`config.mk`:
```
export PLATFORM = asap7
export DESIGN_NAME = fetch_unit_pf
export DESIGN_NICKNAME = d
export VERILOG_FILES = /design/src/rtl/fetch_unit_pf.sv
export SDC_FILE = /design/constraint.sdc
export NUM_CORES = 1
export LEC_CHECK = 0
export BUFFER_PORTS_ARGS = -buffer_cell BUFx2_ASAP7_75t_R
export CAP_MARGIN = 10
export CORE_MARGIN = 0.5
export CORE_UTILIZATION = 60
export CORNER = BC
export CTS_CLUSTER_DIAMETER = 8
export DETAILED_ROUTE_END_ITERATION = 8
export PLACE_DENSITY = 0.82
export SYNTH_ARGS = -nofsm -noshare
export SYNTH_HDL_FRONTEND = slang
export SYNTH_SLANG_ARGS = --single-unit
```
`constraint.sdc`:
```
# times in ps, capacitances in fF
create_clock -name clk_i -period 960 [get_ports clk_i]
set_input_delay 48 -clock clk_i [delete_from_list [all_inputs] [get_ports clk_i]]
set_output_delay 48 -clock clk_i [all_outputs]
set_load 2 [all_outputs]
```
`src/rtl/fetch_unit_pf.sv`:
```
// Prefetching instruction fetch unit.
// Streams sequential word requests to instruction memory, buffers the in-order
// responses in a small FIFO for decode, and restarts the stream on branch,
// JAL and JALR redirects while dropping responses to abandoned requests.
module fetch_unit_pf #(
  parameter int unsigned     XLEN     = 32,
  parameter int unsigned     DEPTH    = 4,
  parameter logic [XLEN-1:0] RESET_PC = '0
) (
  input  logic            clk_i,
  input  logic            PCrst_i,
  // instruction memory request/response
  output logic            imem_req_o,
  output logic [XLEN-1:0] imem_addr_o,
  input  logic            imem_gnt_i,
  input  logic            imem_rvalid_i,
  input  logic [31:0]     imem_rdata_i,
  // decode side
  output logic            instr_valid_o,
  output logic [31:0]     instr_o,
  output logic [XLEN-1:0] instr_pc_o,
  input  logic            instr_ready_i,
  // redirect inputs
  input  logic            BE_i,
  input  logic            UJE_i,
  input  logic            JALRE_i,
  input  logic [XLEN-1:0] redir_pc_i,
  input  logic [XLEN-1:0] REG1_i,
  input  logic [XLEN-1:0] immed_i,
  // link value and status
  output logic [XLEN-1:0] REGD_o,
  output logic            regd_valid_o,
  output logic            misalign_o
);

  localparam int unsigned AW = (DEPTH > 1) ? $clog2(DEPTH) : 1;
  // Counters must hold FIFO occupancy plus outstanding requests (up to 2*DEPTH).
  localparam int unsigned CW = AW + 2;

  logic [XLEN-1:0] fetch_pc_q, fetch_pc_d;
  logic [XLEN-1:0] resp_pc_q, resp_pc_d;
  logic            active_q, active_d;
  logic [CW-1:0]   fifo_count_q, fifo_count_d;
  logic [CW-1:0]   outstanding_q, outstanding_d;
  logic [CW-1:0]   discard_q, discard_d;
  logic [AW-1:0]   rd_ptr_q, rd_ptr_d;
  logic [AW-1:0]   wr_ptr_q, wr_ptr_d;
  logic [XLEN-1:0] regd_q, regd_d;
  logic            regd_valid_q, regd_valid_d;
  logic            misalign_q, misalign_d;

  logic [31:0]     instr_mem_q [DEPTH];
  logic [XLEN-1:0] pc_mem_q    [DEPTH];

  logic            redirect;
  logic            fire;
  logic            pop;
  logic            push;
  logic            drop;
  logic [XLEN-1:0] rel_target;
  logic [XLEN-1:0] jalr_target;
  logic [XLEN-1:0] target;
  logic [XLEN-1:0] target_aligned;

  // Request is held off until the first clock after reset release and while
  // buffered plus in-flight words would exceed the FIFO capacity.
  assign imem_req_o    = active_q && ((fifo_count_q + outstanding_q) < CW'(DEPTH));
  assign imem_addr_o   = fetch_pc_q;
  assign instr_valid_o = (fifo_count_q != '0);
  assign instr_o       = instr_valid_o ? instr_mem_q[rd_ptr_q] : '0;
  assign instr_pc_o    = instr_valid_o ? pc_mem_q[rd_ptr_q] : '0;
  assign REGD_o        = regd_q;
  assign regd_valid_o  = regd_valid_q;
  assign misalign_o    = misalign_q;

  // Handshake qualifiers and redirect target selection (JALR beats JAL beats branch).
  always_comb begin
    redirect       = BE_i | UJE_i | JALRE_i;
    fire           = imem_req_o & imem_gnt_i;
    pop            = instr_valid_o & instr_ready_i;
    drop           = (discard_q != '0);
    push           = imem_rvalid_i & ~drop & ~redirect;
    rel_target     = redir_pc_i + immed_i;
    jalr_target    = (REG1_i + immed_i) & ~XLEN'(1);
    target         = JALRE_i ? jalr_target : rel_target;
    target_aligned = {target[XLEN-1:2], 2'b00};
  end

  // Next-state computation for the fetch pointer, counters and link value.
  always_comb begin
    fetch_pc_d    = fetch_pc_q;
    resp_pc_d     = resp_pc_q;
    active_d      = 1'b1;
    fifo_count_d  = fifo_count_q + CW'(push) - CW'(pop);
    outstanding_d = outstanding_q + CW'(fire) - CW'(imem_rvalid_i);
    discard_d     = discard_q;
    rd_ptr_d      = rd_ptr_q + AW'(pop);
    wr_ptr_d      = wr_ptr_q + AW'(push);
    regd_d        = regd_q;
    regd_valid_d  = 1'b0;
    misalign_d    = 1'b0;

    if (fire) begin
      fetch_pc_d = fetch_pc_q + XLEN'(4);
    end
    if (imem_rvalid_i && drop) begin
      discard_d = discard_q - CW'(1);
    end
    // resp_pc tracks the address of the next response that will be kept.
    if (push) begin
      resp_pc_d = resp_pc_q + XLEN'(4);
    end

    if (redirect) begin
      fetch_pc_d   = target_aligned;
      resp_pc_d    = target_aligned;
      fifo_count_d = '0;
      rd_ptr_d     = '0;
      wr_ptr_d     = '0;
      // Every request still in flight after this edge belongs to the old stream.
      discard_d    = outstanding_d;
      misalign_d   = (target[1:0] != 2'b00);
      if (UJE_i || JALRE_i) begin
        regd_d       = redir_pc_i + XLEN'(4);
        regd_valid_d = 1'b1;
      end
    end
  end

  // State registers.
  always_ff @(posedge clk_i or negedge PCrst_i) begin
    if (!PCrst_i) begin
      fetch_pc_q    <= RESET_PC;
      resp_pc_q     <= RESET_PC;
      active_q      <= 1'b0;
      fifo_count_q  <= '0;
      outstanding_q <= '0;
      discard_q     <= '0;
      rd_ptr_q      <= '0;
      wr_ptr_q      <= '0;
      regd_q        <= '0;
      regd_valid_q  <= 1'b0;
      misalign_q    <= 1'b0;
    end else begin
      fetch_pc_q    <= fetch_pc_d;
      resp_pc_q     <= resp_pc_d;
      active_q      <= active_d;
      fifo_count_q  <= fifo_count_d;
      outstanding_q <= outstanding_d;
      discard_q     <= discard_d;
      rd_ptr_q      <= rd_ptr_d;
      wr_ptr_q      <= wr_ptr_d;
      regd_q        <= regd_d;
      regd_valid_q  <= regd_valid_d;
      misalign_q    <= misalign_d;
    end
  end

  // Prefetch buffer entries: each captures the returned word and its PC on push.
  generate
    for (genvar gi = 0; gi < DEPTH; gi++) begin : g_fifo
      always_ff @(posedge clk_i or negedge PCrst_i) begin
        if (!PCrst_i) begin
          instr_mem_q[gi] <= '0;
          pc_mem_q[gi]    <= '0;
        end else if (push && (wr_ptr_q == AW'(gi))) begin
          instr_mem_q[gi] <= imem_rdata_i;
          pc_mem_q[gi]    <= resp_pc_q;
        end
      end
    end
  endgenerate

  // A response with nothing outstanding means the memory broke the protocol.
  a_rvalid_outstanding: assert property (
    @(posedge clk_i) disable iff (!PCrst_i) imem_rvalid_i |-> (outstanding_q != '0)
  );

endmodule

```
; After elaboration in Yosys (flattened, before gate mapping)
; Index checks and enable logic that the tools add are counted.
[word_totals]
reg_bits = 371
latch_bits = 0
ramBits = 0
mem_bits_ro = 0
output_inout_bits = 132
wordCells = 82
mem_count = 0
[op_classes]
n_addsub = 13
n_mul = 0
div_mod_pow = 0
magnitude_cmp = 2
eq_ne = 3
shift = 0
mux = 21
n_bitwise = 9
n_reduce_logical = 15
[ops]
columns = operator, n
row1 = 32-bit 2-to-1 mux, 11
row2 = 32-bit binary-select mux with 2-bit select, 2
row3 = "32-bit by 3-bit adder with 32-bit output, second input constant", 3
row4 = 32-bit adder, 2
row5 = 4-bit 2-to-1 mux, 3
row6 = 4-bit by 1-bit adder with 4-bit output, 2
row7 = 2-bit nonzero test, 4
row8 = 4-bit nonzero test, 2
row9 = 4-bit by 1-bit subtractor with 4-bit output, 2
row10 = 1-bit logical AND, 6
row11 = 2-bit by 1-bit adder with 2-bit output, 2
row12 = 4-bit adder, 1
row13 = 1-bit AND, 4
row14 = "2-bit == test, second input constant", 2
row15 = "4-bit by 3-bit less-than comparator with 1-bit output, second input constant", 1
row16 = 2-bit 2-to-1 mux, 2
row17 = "4-bit by 1-bit subtractor with 4-bit output, second input constant", 1
row18 = "3-bit greater-or-equal comparator, second input constant", 1
row19 = 1-bit 2-to-1 mux, 3
row20 = 2-bit NOT with 3-bit output, 1
row21 = "2-bit by 1-bit == test with 1-bit output, second input constant", 1
row22 = 2-bit zero test, 1
row23 = 1-bit NOT, 2
row24 = 1-bit bitwise OR, 2
row25 = other kinds (2), 2

; Longest topological paths before layout
; Gate-level depths: netlist (run 1).
[logic_depth]
depth_word = 7
mapped_depth = 12
depth_no_buf = 12

; Worst setup path after synthesis (run 1)
; Ideal clock, no wire load.
[synth_timing]
path_kind = input port to flip-flop
startpoint = input redir_pc_i[3]
endpoint = register regd_q[31] (netlist: REGD_o[31])
arrival_ps = 329.7
slack_ps = 615.7
stages = 11
path_cell_list = BUFx4f -> AND5x2 -> AND3x2 -> AND3x2 -> AND4x1 -> AND5x2 -> AND5x2 -> AND3x4 -> AND5x2 -> XOR2x1 -> AO21x2
[synth_via]
elab_chain_cells = 1
[synth_lines]
columns = element, line_no
row1 = "start, declared", 27  ; input logic [XLEN-1:0] redir_pc_i,
row2 = 32-bit by 3-bit adder with 32-bit output, 124  ; regd_d = redir_pc_i + XLEN'(4);
row3 = "end signal, assigned", 153  ; regd_q <= regd_d;
row4 = "end, declared", 48  ; logic [XLEN-1:0] regd_q, regd_d;
; No other way between the ends.
; A chain may end at the register's enable or synchronous reset.

; Final worst setup path (run 1)
[layout_timing]
startpoint = register rd_ptr_q[1]
endpoint = output instr_o[26]
[layout_via]
elab_chain_cells = 5
[layout_lines]
columns = element, line_no
row1 = "start, declared", 46  ; logic [AW-1:0] rd_ptr_q, rd_ptr_d;
row2 = "start signal, assigned", 151  ; rd_ptr_q <= rd_ptr_d;
row3 = 2-bit NOT with 3-bit output (not written as such), 70  ; assign instr_o = instr_valid_o ? instr_mem_q[rd_ptr_q] : '0;
row4 = 32-bit binary-select mux with 2-bit select, 70
row5 = 32-bit 2-to-1 mux (not written as such) (2 in series), 70
row6 = 32-bit 2-to-1 mux, 70
row7 = "end, declared", 20  ; output logic [31:0] instr_o,
; No other way between the ends. The select of a mux whose other input is x is not followed.

==> results of run 1 <==
per-layer routing:
layer / vias to the layer above / track usage / wire length [um]
M3: 1802 / 0.327 / 4230
M1: 9595 / - / -
M6: 0 / 0 / 0
M2: 14700 / 0.312 / 2450
M7: - / 0 / 0
M4: 235 / 0.0331 / 916
M5: 0 / 0.0336 / 290
layout make-up:
class	count	area, um^2	area share
well taps	180	5.25	0.0128
flip-flops and latches	359	136	0.333
inverters	234	10.2	0.0250
repair buffers	367	27.6	0.0676
tie cells	364	15.9	0.0389
clock inverters	25	7.17	0.0175
multi-input cells	1842	197	0.482
clock buffers	31	9.36	0.0229
Yosys cell counts, types with 6 or more instances:
master	instances
OAI21x1	22
AO221x1	20
AND3x1	38
OR4x1	17
OA21x2	315
NOR3x1	6
AND4x1	33
INVx1	234
OR2x2	102
OR3x1	59
XNOR2x2	81
AO32x1	7
MAJx2	39
AO22x1	11
AOI22x1	11
BUFx2	185
OR5x1	8
OA211x2	156
DFFASRHQNx1	359
AO31x2	8
AND2x2	203
XOR2x2	110
NOR2x1	28
AO21x1	165
NAND3x1	6
AOI21x1	64
NAND2x1	299
metrics by stage:
step           hold WS (ps)  utilization
3_3_place_gp           39.5        0.652
6_report               4.30        0.691
5_1_grt                1.48        0.691
3_5_place_dp           40.0        0.652
4_1_cts               0.408        0.690
2_1_floorplan          31.1            -
path summary, 6_finish.rpt:
check | end
setup / recovery | instr_o[26]
hold / removal | REGD_o[23]
setup reg to reg | instr_mem_q[99]
hold reg to reg | pc_mem_q[98]
max in group asynchronous | pc_mem_q[49]
min in group asynchronous | instr_mem_q[102]
state kept, by name, indices dropped and copies added (netlist names):
register       count
resp_pc_q         30
outstanding_q      4
REGD_o            32
misalign_o         1
imem_addr_o       30
discard_q          4
wr_ptr_q           2
regd_valid_o       1
instr_mem_q      128
fifo_count_q       4
rd_ptr_q           2
pc_mem_q         120
active_q           1
critical path, stage by stage (launching register included):
cell	delay, ps
DFFASRHQNx1	67
BUFx6f	37
OA211x2	70
OA21x2	20
BUFx2	16
kinds of logic after synthesis:
kind of cell    Yosys count  share of synthesized area
other cells               2                   0.000245
flops                   359                      0.380
fa+ha+maj                43                     0.0166
xor+xnor                194                     0.0871
buf+inv                 425                     0.0683
compound gates          795                      0.241
simple gates            810                      0.206
where the power goes:
| group | total [mW] | internal (mW) | switching, mW |
|---|---|---|---|
| combinational | 0.548 | 0.307 | 0.240 |
| clock | 0.603 | 0.314 | 0.289 |
| sequential | 0.636 | 0.545 | 0.0910 |
| total | 1.79 | 1.17 | 0.620 |
what timing repair did:
| item | in CTS | in global routing |
|---|---|---|
| setup endpoints to repair | 0 | 0 |
| hold endpoints to repair | 205 | 0 |
| hold buffers | 83 | 0 |
==> load_flow_metrics.sql, run 1 <==
INSERT INTO impl_metrics (metric_group, metric, value, unit) VALUES
('placement', 'place_ws', '512', 'ps'),
('floorplanning', 'design.die.area', '646', 'um^2'),
('drt', 'wl', '7.88', 'mm'),
('clock_network', 'cts.repair_timing.setup_buffer_count', '0', ''),
('power_and_ir_drop', 'power.total', '1.79', 'mW'),
('worst_setup_path', 'type_of_destination_of_the_critical_path', 'output port', ''),
('worst_setup_path', 'required', '912', 'ps'),
('logic_synthesis', 'post_synth_main_area_contributors', 'DFFASRHQNx1 38%, OA21x2 9.0%, NAND2x1 7.3%, OA211x2 5.1%, AND2x2 5.0%', ''),
('logic_synthesis', 'synth.largest_area_cell', 'DFFASRHQNx1', ''),
('job', 'maxCapViolations', '0', ''),
('logic_synthesis', 'yosysUniqueCellTypes', '46', ''),
('placement', 'gpl.final_weighted_congestion', '0.594', ''),
('worst_setup_path', 'cp_data_arrival_time', '394', 'ps'),
('worst_setup_path', 'worst_r2r_startpoint', 'discard_q[0]', ''),
('floorplanning', 'fp.dieH', '25.4', 'um'),
('worst_setup_path', 'reg_to_reg_setup_timing_slack', '560', 'ps'),
('timing', 'setup_tns', '0', 'ps'),
('global_routing', 'grt_start_max_net_pins', '137', ''),
('final_layout', 'final_cell_mix', '360 x TIEHIx1, 359 x DFFASRHQNx1, 345 x BUFx2', ''),
('outcome', 'failed_checks', 'slew limit', ''),
('timing', 'timing.final.ws_setup', '518', 'ps'),
('worst_hold_path', 'worstHoldPathCells', '3', ''),
('timing', 'clock.fmax', '2260', 'MHz'),
('global_routing', 'grtUsageTotal', '0.145', ''),
('logic_synthesis', 'yosys_warnings', '1', ''),
('global_routing', 'global_route_wire_length_before_repair', '12.3', 'mm'),
('clock_network', 'cts_resized', '0', ''),
('timing', 'timing.max_slew.rel_slack', '-0.0568', ''),
('floorplanning', 'pin_count', '268', ''),
('drt', 'post_drt_via_cell_ratio', '7.74', ''),
('final_layout', 'area_growth_syn_to_layout', '14.3', '%'),
('outcome', 'outcome', 'finished with violations', ''),
('drt', 'dr.first_iter.drc_count', '638', ''),
('placement', 'io_buffers', '263', ''),
('worst_setup_path', 'crit_path_max_fanout', '136', ''),
('drt', 'vias', '26300', ''),
('final_layout', 'antenna_diode_count', '0', ''),
('final_layout', 'post_route_cells_drive_above_1_share', '0.453', ''),
('clock_network', 'clock_transition_at_the_registers_of_the_reported_paths', '15', 'ps'),
('timing', 'worst_clock_skew', '11.2', 'ps'),
('clock_network', 'clkLatencyLatePin', '81', 'ps'),
('worst_setup_path', 'startpoint', 'rd_ptr_q[1]', ''),
('logic_synthesis', 'seq_area_frac_synth', '0.380', ''),
('placement', 'hpwl_dp', '5.57', 'mm'),
('global_routing', 'first_global_vias', '24600', ''),
('timing', 'max_slew.worst_pin.slew', '338', 'ps'),
('timing', 'fin_crit', '442', 'ps'),
('drt', 'route.detailed.drc', '0', ''),
('clock_network', 'cts.htree.levels', '1', ''),
('floorplanning', 'effective_utilization_at_floorplan', '0.605', ''),
('floorplanning', 'row_count', '90', ''),
('timing', 'timing.final.setup_violations', '0', ''),
('drt', 'detail-route-antenna-nets', '0', ''),
('global_routing', 'overflow', '0', ''),
('clock_network', 'clock_sinks', '359', ''),
('timing', 'final.period_utilization', '0.460', ''),
('clock_network', 'clk_root_buffer_cell', 'BUFx8', ''),
('floorplanning', 'core', '592', 'um^2'),
('final_layout', 'nFillCells', '2881', ''),
('logic_synthesis', 'async_reset_ff_frac', '1.00', ''),
('logic_synthesis', 'ys_seq_elements', '359', ''),
('timing', 'final-max-slew-violation-count', '29', ''),
('clock_network', 'cts_tree', 'built', ''),
('worst_setup_path', 'ff2ff_path_depth', '7', ''),
('placement', 'dp_cells', '3261', ''),
('worst_hold_path', 'worstHoldStart', 'redir_pc_i[23]', ''),
('power_and_ir_drop', 'vdd.ir_drop.worst', '2350', 'uV'),
('final_layout', 'nets', '3338', ''),
('timing', 'rsz0062_at_grt', 'no', ''),
('logic_synthesis', 'post_synth_instance_area', '358', 'um^2'),
('floorplanning', 'die-width', '25.4', 'um');
(Power assumes the default switching activity.)
==> inputs of run 2 (changes only) <==
--- a/config.mk
+++ b/config.mk
@@ -5,6 +5,7 @@
 export SDC_FILE = /design/constraint.sdc
 export NUM_CORES = 1
 export LEC_CHECK = 0
+export ABC_AREA = 1
 export BUFFER_PORTS_ARGS = -buffer_cell BUFx2_ASAP7_75t_R
 export CAP_MARGIN = 10
 export CORE_MARGIN = 0.5
==> constraint.sdc (replaced) <==
# times in ps, capacitances in fF
create_clock -name clk_i -period 450 [get_ports clk_i]
set_input_delay 22.5 -clock clk_i [delete_from_list [all_inputs] [get_ports clk_i]]
set_output_delay 22.5 -clock clk_i [all_outputs]
set_load 2 [all_outputs]
==> load_flow_metrics.sql, run 2 <==
INSERT INTO impl_metrics (metric_group, metric, value, unit) VALUES
('outcome', 'outcome', 'finished, final reports clean', ''),
('worst_hold_path', 'worstHoldStart', 'imem_rdata_i[14]', ''),
('placement', 'hpwl_dp', '7.06', 'mm'),
('floorplanning', 'row_count', '94', ''),
('power_and_ir_drop', 'vdd.ir_drop.worst', '4890', 'uV'),
('clock_network', 'clock_sinks', '359', ''),
('final_layout', 'final_util', '0.701', ''),
('logic_synthesis', 'seq_area_frac_synth', '0.348', ''),
('drt', 'wl', '9.50', 'mm'),
('logic_synthesis', 'ys.flop_type', 'DFFASRHQNx1', ''),
('drt', 'dr.first_iter.drc_count', '751', ''),
('timing', 'timing.final.setup_violations', '0', ''),
('drt', 'drt-wirelength-per-cell', '2.34', 'um'),
('global_routing', 'overflow', '0', ''),
('worst_setup_path', 'cp_data_arrival_time', '326', 'ps'),
('power_and_ir_drop', 'standby_leakage_power', '249', 'nW'),
('timing', 'fin_crit', '348', 'ps'),
('logic_synthesis', 'post_synth_instance_area', '391', 'um^2'),
('worst_setup_path', 'crit_buf_inv', '4', ''),
('timing', 'worst_clock_skew', '13.0', 'ps'),
('clock_network', 'clock_transition_at_the_registers_of_the_reported_paths', '13', 'ps'),
('clock_network', 'cts.htree.levels', '1', ''),
('final_layout', 'antenna_diode_count', '0', ''),
('logic_synthesis', 'commonest_cells_in_the_synthesized_netlist', '584 x AO21x1, 478 x NOR2x1, 359 x DFFASRHQNx1, 286 x AOI21x1, 283 x INVx1', ''),
('logic_synthesis', 'synth.largest_area_cell', 'DFFASRHQNx1', ''),
('logic_synthesis', 'ys_seq_elements', '359', ''),
('clock_network', 'number_of_buffers_added_by_the_clock_tree_synthesis_step', '26', ''),
('final_layout', 'most_common_cell_after_layout_fill_and_taps_aside', 'AO21x1', ''),
('worst_setup_path', 'critPathKind', 'register to output port', ''),
('logic_synthesis', 'post_synth_inst_count', '3056', ''),
('timing', 'final-max-slew-violation-count', '0', ''),
('placement', 'gpl.final_weighted_congestion', '0.633', ''),
('clock_network', 'clk_root_buffer_cell', 'BUFx8', ''),
('logic_synthesis', 'yosysUniqueCellTypes', '44', ''),
('logic_synthesis', 'postSynthAreaPerCell', '0.128', 'um^2'),
('drt', 'vias', '30600', ''),
('floorplanning', 'core', '646', 'um^2'),
('floorplanning', 'effective_utilization_at_floorplan', '0.605', ''),
('worst_setup_path', 'crit_path_leading_delay_family', 'buffers and inverters', ''),
('global_routing', 'first_global_vias', '27900', ''),
('logic_synthesis', 'yosys_warnings', '1', ''),
('drt', 'drt_pre_antenna_iters', '4', ''),
('worst_setup_path', 'start_kind', 'register', ''),
('worst_setup_path', 'worst_r2r_startpoint', 'discard_q[0]', ''),
('timing', 'final.period_utilization', '0.774', ''),
('clock_network', 'cts_tree', 'built', ''),
('floorplanning', 'die-width', '26.5', 'um'),
('logic_synthesis', 'synth_top_cell_area_share', '0.348', ''),
('worst_setup_path', 'type_of_destination_of_the_critical_path', 'output port', ''),
('drt', 'post_drt_via_cell_ratio', '7.52', ''),
('global_routing', 'grtUsageTotal', '0.161', ''),
('logic_synthesis', 'async_reset_ff_frac', '1.00', ''),
('worst_setup_path', 'startpoint', 'fifo_count_q[1]', ''),
('clock_network', 'cts-root-to-sink-buffers', '3', ''),
('worst_setup_path', 'highest_cell_delay_on_the_worst_timing_path', '56', 'ps'),
('logic_synthesis', 'synthMostInstantiatedCell', 'AO21x1', ''),
('clock_network', 'clkLatencyLatePin', '78', 'ps'),
('timing', 'setup_tns', '0', 'ps'),
('clock_network', 'cts_resized', '0', ''),
('final_layout', 'post_route_cells_drive_above_1_share', '0.237', ''),
('global_routing', 'global_route_wire_length_before_repair', '14.8', 'mm'),
('worst_setup_path', 'worstPathCellList', 'INVx1 -> OR4x1 -> INVx2 -> BUFx6f -> AOI21x1 -> BUFx2', ''),
('final_layout', 'final_cell_mix', '584 x AO21x1, 518 x BUFx2, 478 x NOR2x1', ''),
('global_routing', 'grt_start_max_net_pins', '127', ''),
('clock_network', 'postCtsHoldBufs', '252', ''),
('power_and_ir_drop', 'power-per-cell-area', '8780', 'nW/um^2'),
('timing', 'rsz0062_at_grt', 'no', ''),
('worst_hold_path', 'hp-class', 'input port to register', ''),
('worst_setup_path', 'crit_path_max_fanout', '54', ''),
('drt', 'route.detailed.drc', '0', ''),
('floorplanning', 'pin_count', '268', ''),
('final_layout', 'area_growth_syn_to_layout', '15.7', '%'),
('worst_setup_path', 'cp_slowest_cell', 'DFFASRHQNx1', ''),
('job', 'maxCapViolations', '0', ''),
('clock_network', 'cts.repair_timing.setup_buffer_count', '0', ''),
('placement', 'io_buffers', '263', ''),
('final_layout', 'largest-register', 'instr_mem_q', ''),
('timing', 'timing_hold_violations_final', '0', ''),
('timing', 'timing.max_slew.rel_slack', '0.325', ''),
('worst_setup_path', 'required', '428', 'ps'),
('timing', 'max_slew.worst_pin.slew', '216', 'ps'),
('logic_synthesis', 'post_synth_main_area_contributors', 'DFFASRHQNx1 35%, AO21x1 13%, NOR2x1 11%, AOI21x1 8.5%, OAI21x1 6.0%', ''),
('floorplanning', 'design.die.area', '703', 'um^2'),
('final_layout', 'largest_register_ff_count', '128', ''),
('drt', 'detail-route-antenna-nets', '0', ''),
('floorplanning', 'fp.dieH', '26.5', 'um'),
('timing', 'clock.fmax', '2870', 'MHz'),
('final_layout', 'nets', '3949', '');
run 2: cell types whose count changed after synthesis, sizes merged, moves of 134 or more:
cell	before	now
NOR2	28	486
AND2	203	69
AO21	166	584
OA21	315	46
OA211	156	3
AOI21	64	286
OAI21	22	200
run 2: layout make-up:
cell class | count | area [um^2]
clock inverters | 15 | 2.99
multi-input cells | 2219 | 227
fillers | 3214 | 193
clock buffers | 33 | 9.08
well taps | 236 | 6.88
repair buffers | 549 | 41.4
inverters | 290 | 12.8
flip-flops and latches | 359 | 136
tie cells | 364 | 15.9
run 2: where the power goes:
group	switching [mW]	internal, mW	total [mW]
Combinational	0.767	0.643	1.41
Sequential	0.150	1.30	1.45
Clock	0.510	0.601	1.11
run 2: worst reg2reg max path, delay by kind of cell (launching register included):
family	cells	stage delay, ps
and+or+nand+nor	4	179
DFF	1	55
buffers and inverters	3	79
AOI/OAI and AO/OA	1	19
run 2: path summary, 6_finish.rpt:
check                                         to  slack [ps]  depth (start not counted)
worst min-delay path            instr_mem_q[110]           3                          5
worst min register to register        REGD_o[25]          40                          1
worst max register to register   instr_mem_q[56]         104                          8
max in group asynchronous             REGD_o[21]         370                          5
worst max-delay path              instr_pc_o[27]         102                          6
min in group asynchronous           pc_mem_q[26]           4                          5
run 2: per-stage QoR:
step	total power, mW	hold WS, ps	setup WS [ps]	area (um^2)	instances
floorplan	2.59	5.60	184	407	3418
global placement	2.79	28.2	102	422	3764
detailed placement	2.81	27.0	101	422	3764
CTS	3.96	0.0461	104	452	4064
global route	4.07	0.142	94.7	452	4065
finish	3.97	3.48	102	452	4065
run 2: metal layers:
layer | vias to the layer above | GRT usage | wire, um
M7 | - | 0 | 0
M6 | 0 | 0 | 0
M5 | 2 | 0.0282 | 272
M4 | 247 | 0.0390 | 1260
M3 | 2421 | 0.349 | 4930
M2 | 16700 | 0.369 | 3030
M1 | 11200 | - | -
run 2: logic make-up (layout without fill, tap and decap cells):
kind of cell,after synthesis,count (layout),share of synthesized area
AO/OA/AOI/OAI,1146,1146,0.299
AND/OR/NAND/NOR,909,909,0.215
buffers and inverters,476,887,0.0707
flip-flops,359,359,0.348
XOR/XNOR,154,154,0.0632
adder cells (fa/ha/maj),10,10,0.00410
other,2,364,0.000224
==> inputs of run 3 (changes only) <==
--- a/config.mk
+++ b/config.mk
@@ -9,11 +9,11 @@
 export BUFFER_PORTS_ARGS = -buffer_cell BUFx2_ASAP7_75t_R
 export CAP_MARGIN = 10
 export CORE_MARGIN = 0.5
-export CORE_UTILIZATION = 60
+export CORE_UTILIZATION = 55
 export CORNER = BC
 export CTS_CLUSTER_DIAMETER = 8
 export DETAILED_ROUTE_END_ITERATION = 8
-export PLACE_DENSITY = 0.82
+export PLACE_DENSITY = 0.79
 export SYNTH_ARGS = -nofsm -noshare
 export SYNTH_HDL_FRONTEND = slang
 export SYNTH_SLANG_ARGS = --single-unit
==> constraint.sdc (replaced) <==
# times in ps, capacitances in fF
create_clock -name clk_i -period 300 [get_ports clk_i]
set_input_delay 15 -clock clk_i [delete_from_list [all_inputs] [get_ports clk_i]]
set_output_delay 15 -clock clk_i [all_outputs]
set_load 2 [all_outputs]
==> load_flow_metrics.sql, run 3 (synthesis gave the netlist of run 2 again) <==
INSERT INTO impl_metrics (metric_group, metric, value, unit) VALUES
('worst_setup_path', 'cp_data_arrival_time', '293', 'ps'),
('global_routing', 'overflow', '0', ''),
('timing', 'timing.final.setup_violations', '16', ''),
('drt', 'wirelength_m2', '3.20', 'mm'),
('timing', 'fin_crit', '308', 'ps'),
('floorplanning', 'core', '703', 'um^2'),
('clock_network', 'clk_root_buffer_cell', 'BUFx8', ''),
('drt', 'dr_wl_m3', '4.94', 'mm'),
('global_routing', 'grtUsageTotal', '0.148', ''),
('floorplanning', 'fp.dieH', '27.7', 'um'),
('floorplanning', 'effective_utilization_at_floorplan', '0.556', ''),
('clock_network', 'number_of_buffers_added_by_the_clock_tree_synthesis_step', '28', ''),
('power_and_ir_drop', 'power-per-cell-area', '13200', 'nW/um^2'),
('timing', 'final.period_utilization', '1.03', ''),
('placement', 'io_buffers', '263', ''),
('worst_setup_path', 'worstPathCellList', 'INVx1 -> OR4x1 -> INVx2 -> BUFx6f -> AOI21x1 -> BUFx2', ''),
('job', 'maxCapViolations', '0', ''),
('drt', 'vias', '30600', ''),
('timing', 'max_slew.worst_pin.slew', '243', 'ps'),
('timing', 'setup_tns', '-42.1', 'ps'),
('drt', 'dr.first_iter.drc_count', '748', ''),
('final_layout', 'area_growth_syn_to_layout', '19.8', '%'),
('power_and_ir_drop', 'vdd.ir_drop.worst', '7980', 'uV'),
('final_layout', 'nets', '4097', ''),
('worst_setup_path', 'type_of_destination_of_the_critical_path', 'output port', ''),
('drt', 'route.detailed.drc', '0', ''),
('floorplanning', 'pin_count', '268', ''),
('global_routing', 'first_global_vias', '27600', ''),
('clock_network', 'clock_transition_at_the_registers_of_the_reported_paths', '14', 'ps'),
('power_and_ir_drop', 'standby_leakage_power', '263', 'nW'),
('global_routing', 'grt_start_max_net_pins', '103', ''),
('drt', 'detail-route-antenna-nets', '0', ''),
('drt', 'wl', '9.59', 'mm'),
('final_layout', 'largest-register', 'instr_mem_q', ''),
('drt', 'post_drt_via_cell_ratio', '7.25', ''),
('clock_network', 'cts.htree.levels', '1', ''),
('drt', 'drt-wirelength-per-cell', '2.27', 'um'),
('worst_setup_path', 'required', '285', 'ps'),
('timing', 'final-max-slew-violation-count', '0', ''),
('floorplanning', 'die-width', '27.7', 'um'),
('timing', 'timing.max_slew.rel_slack', '0.240', ''),
('outcome', 'outcome', 'finished with violations', ''),
('clock_network', 'cts_tree', 'built', ''),
('timing', 'worst_clock_skew', '11.3', 'ps'),
('worst_setup_path', 'start_kind', 'register', ''),
('final_layout', 'final_cell_mix', '619 x BUFx2, 584 x AO21x1, 478 x NOR2x1', ''),
('outcome', 'failed_checks', 'setup timing', ''),
('final_layout', 'largest_register_ff_count', '128', ''),
('placement', 'dp_cells', '3803', ''),
('timing', 'timing_hold_violations_final', '0', ''),
('final_layout', 'post_route_cells_drive_above_1_share', '0.266', ''),
('clock_network', 'clock_sinks', '359', ''),
('timing', 'timing.final.ws_setup', '-7.72', 'ps'),
('clock_network', 'clkLatencyLatePin', '79', 'ps'),
('worst_setup_path', 'highest_cell_delay_on_the_worst_timing_path', '47', 'ps'),
('placement', 'gpl.final_weighted_congestion', '0.628', ''),
('global_routing', 'global_route_wire_length_before_repair', '14.7', 'mm'),
('worst_hold_path', 'hp-class', 'input port to register', ''),
('clock_network', 'cts-root-to-sink-buffers', '3', ''),
('floorplanning', 'row_count', '98', ''),
('final_layout', 'post_layout_nonfiller_instances', '4224', ''),
('worst_setup_path', 'cp_slowest_cell', 'DFFASRHQNx1', ''),
('timing', 'clock.fmax', '3250', 'MHz'),
('final_layout', 'antenna_diode_count', '0', ''),
('floorplanning', 'design.die.area', '765', 'um^2'),
('drt', 'm4_length', '1.22', 'mm'),
('final_layout', 'most_common_cell_after_layout_fill_and_taps_aside', 'BUFx2', ''),
('worst_setup_path', 'crit_path_max_fanout', '27', ''),
('drt', 'drt_pre_antenna_iters', '6', ''),
('worst_setup_path', 'critPathKind', 'register to output port', ''),
('placement', 'hpwl_dp', '6.92', 'mm');
[run 3: cell types whose count changed in the layout (fill, tap and decap cells not counted), sizes merged]
cell / before / now
INV: 299 / 297
BUF: 582 / 726
CKINVDC: 6 / 13
[run 3: final timing paths]
kind	start	endpoint	slack [ps]	depth (start not counted)
setup reg to reg	fifo_count_q[1]	imem_addr_o[19]	12	12
max in group asynchronous	PCrst_i	pc_mem_q[38]	161	6
min in group asynchronous	PCrst_i	instr_mem_q[37]	7	5
setup / recovery	fifo_count_q[0]	instr_o[21]	-8	6
hold reg to reg	REGD_o[29]	REGD_o[29]	38	1
hold / removal	REG1_i[1]	resp_pc_q[3]	2	6
[run 3: layout make-up]
type	instances	area [um^2]
timing repair buffer	695	54.2
sequential	359	136
clock inverter	20	5.58
tap	246	7.17
clock buffer	31	9.19
multi-input combinational	2219	227
inverter	290	12.9
fill	3616	235
tie	364	15.9
[run 3: per-stage QoR]
| step | instance area, um^2 | hold WS (ps) | setup slack, ps | power, mW | util |
|---|---|---|---|---|---|
| floorplan | 407 | -1.90 | 34.0 | 3.88 | - |
| global placement | 425 | 25.6 | 34.8 | 4.20 | 0.605 |
| detailed placement | 425 | 24.6 | 32.4 | 4.21 | 0.605 |
| CTS | 466 | 0.142 | 2.19 | 6.16 | 0.663 |
| global route | 468 | 0.291 | -15.4 | 6.34 | 0.666 |
| finish | 468 | 1.96 | -7.72 | 6.18 | 0.666 |
[run 3: repair_timing]
item | 4_1_cts | 5_1_grt
gates resized for setup | 0 | 20
endpoints found under the setup margin | 0 | 50
setup buffers | 0 | 7
hold buffers | 358 | 1
endpoints found under the hold margin | 356 | 1
[run 3: worst max-delay path, delay by kind of cell, from the launching register on]
| kind | cells | cell delay [ps] |
|---|---|---|
| buf+inv | 4 | 75 |
| flops | 1 | 47 |
| simple gates | 1 | 37 |
| compound gates | 1 | 20 |
[run 3: where the power goes]
part,leakage (nW),switching [mW],internal [mW]
combinational,206,1.16,1.01
sequential,45.1,0.217,1.95
clock,12.0,0.874,0.965
[run 3: per-layer routing]
layer  global-route usage  vias to the layer above
M1                      -                    11500
M2                  0.349                    16700
M7                      0                        -
M6                      0                        2
M3                  0.317                     2194
M4                 0.0325                      236
M5                 0.0217                        6
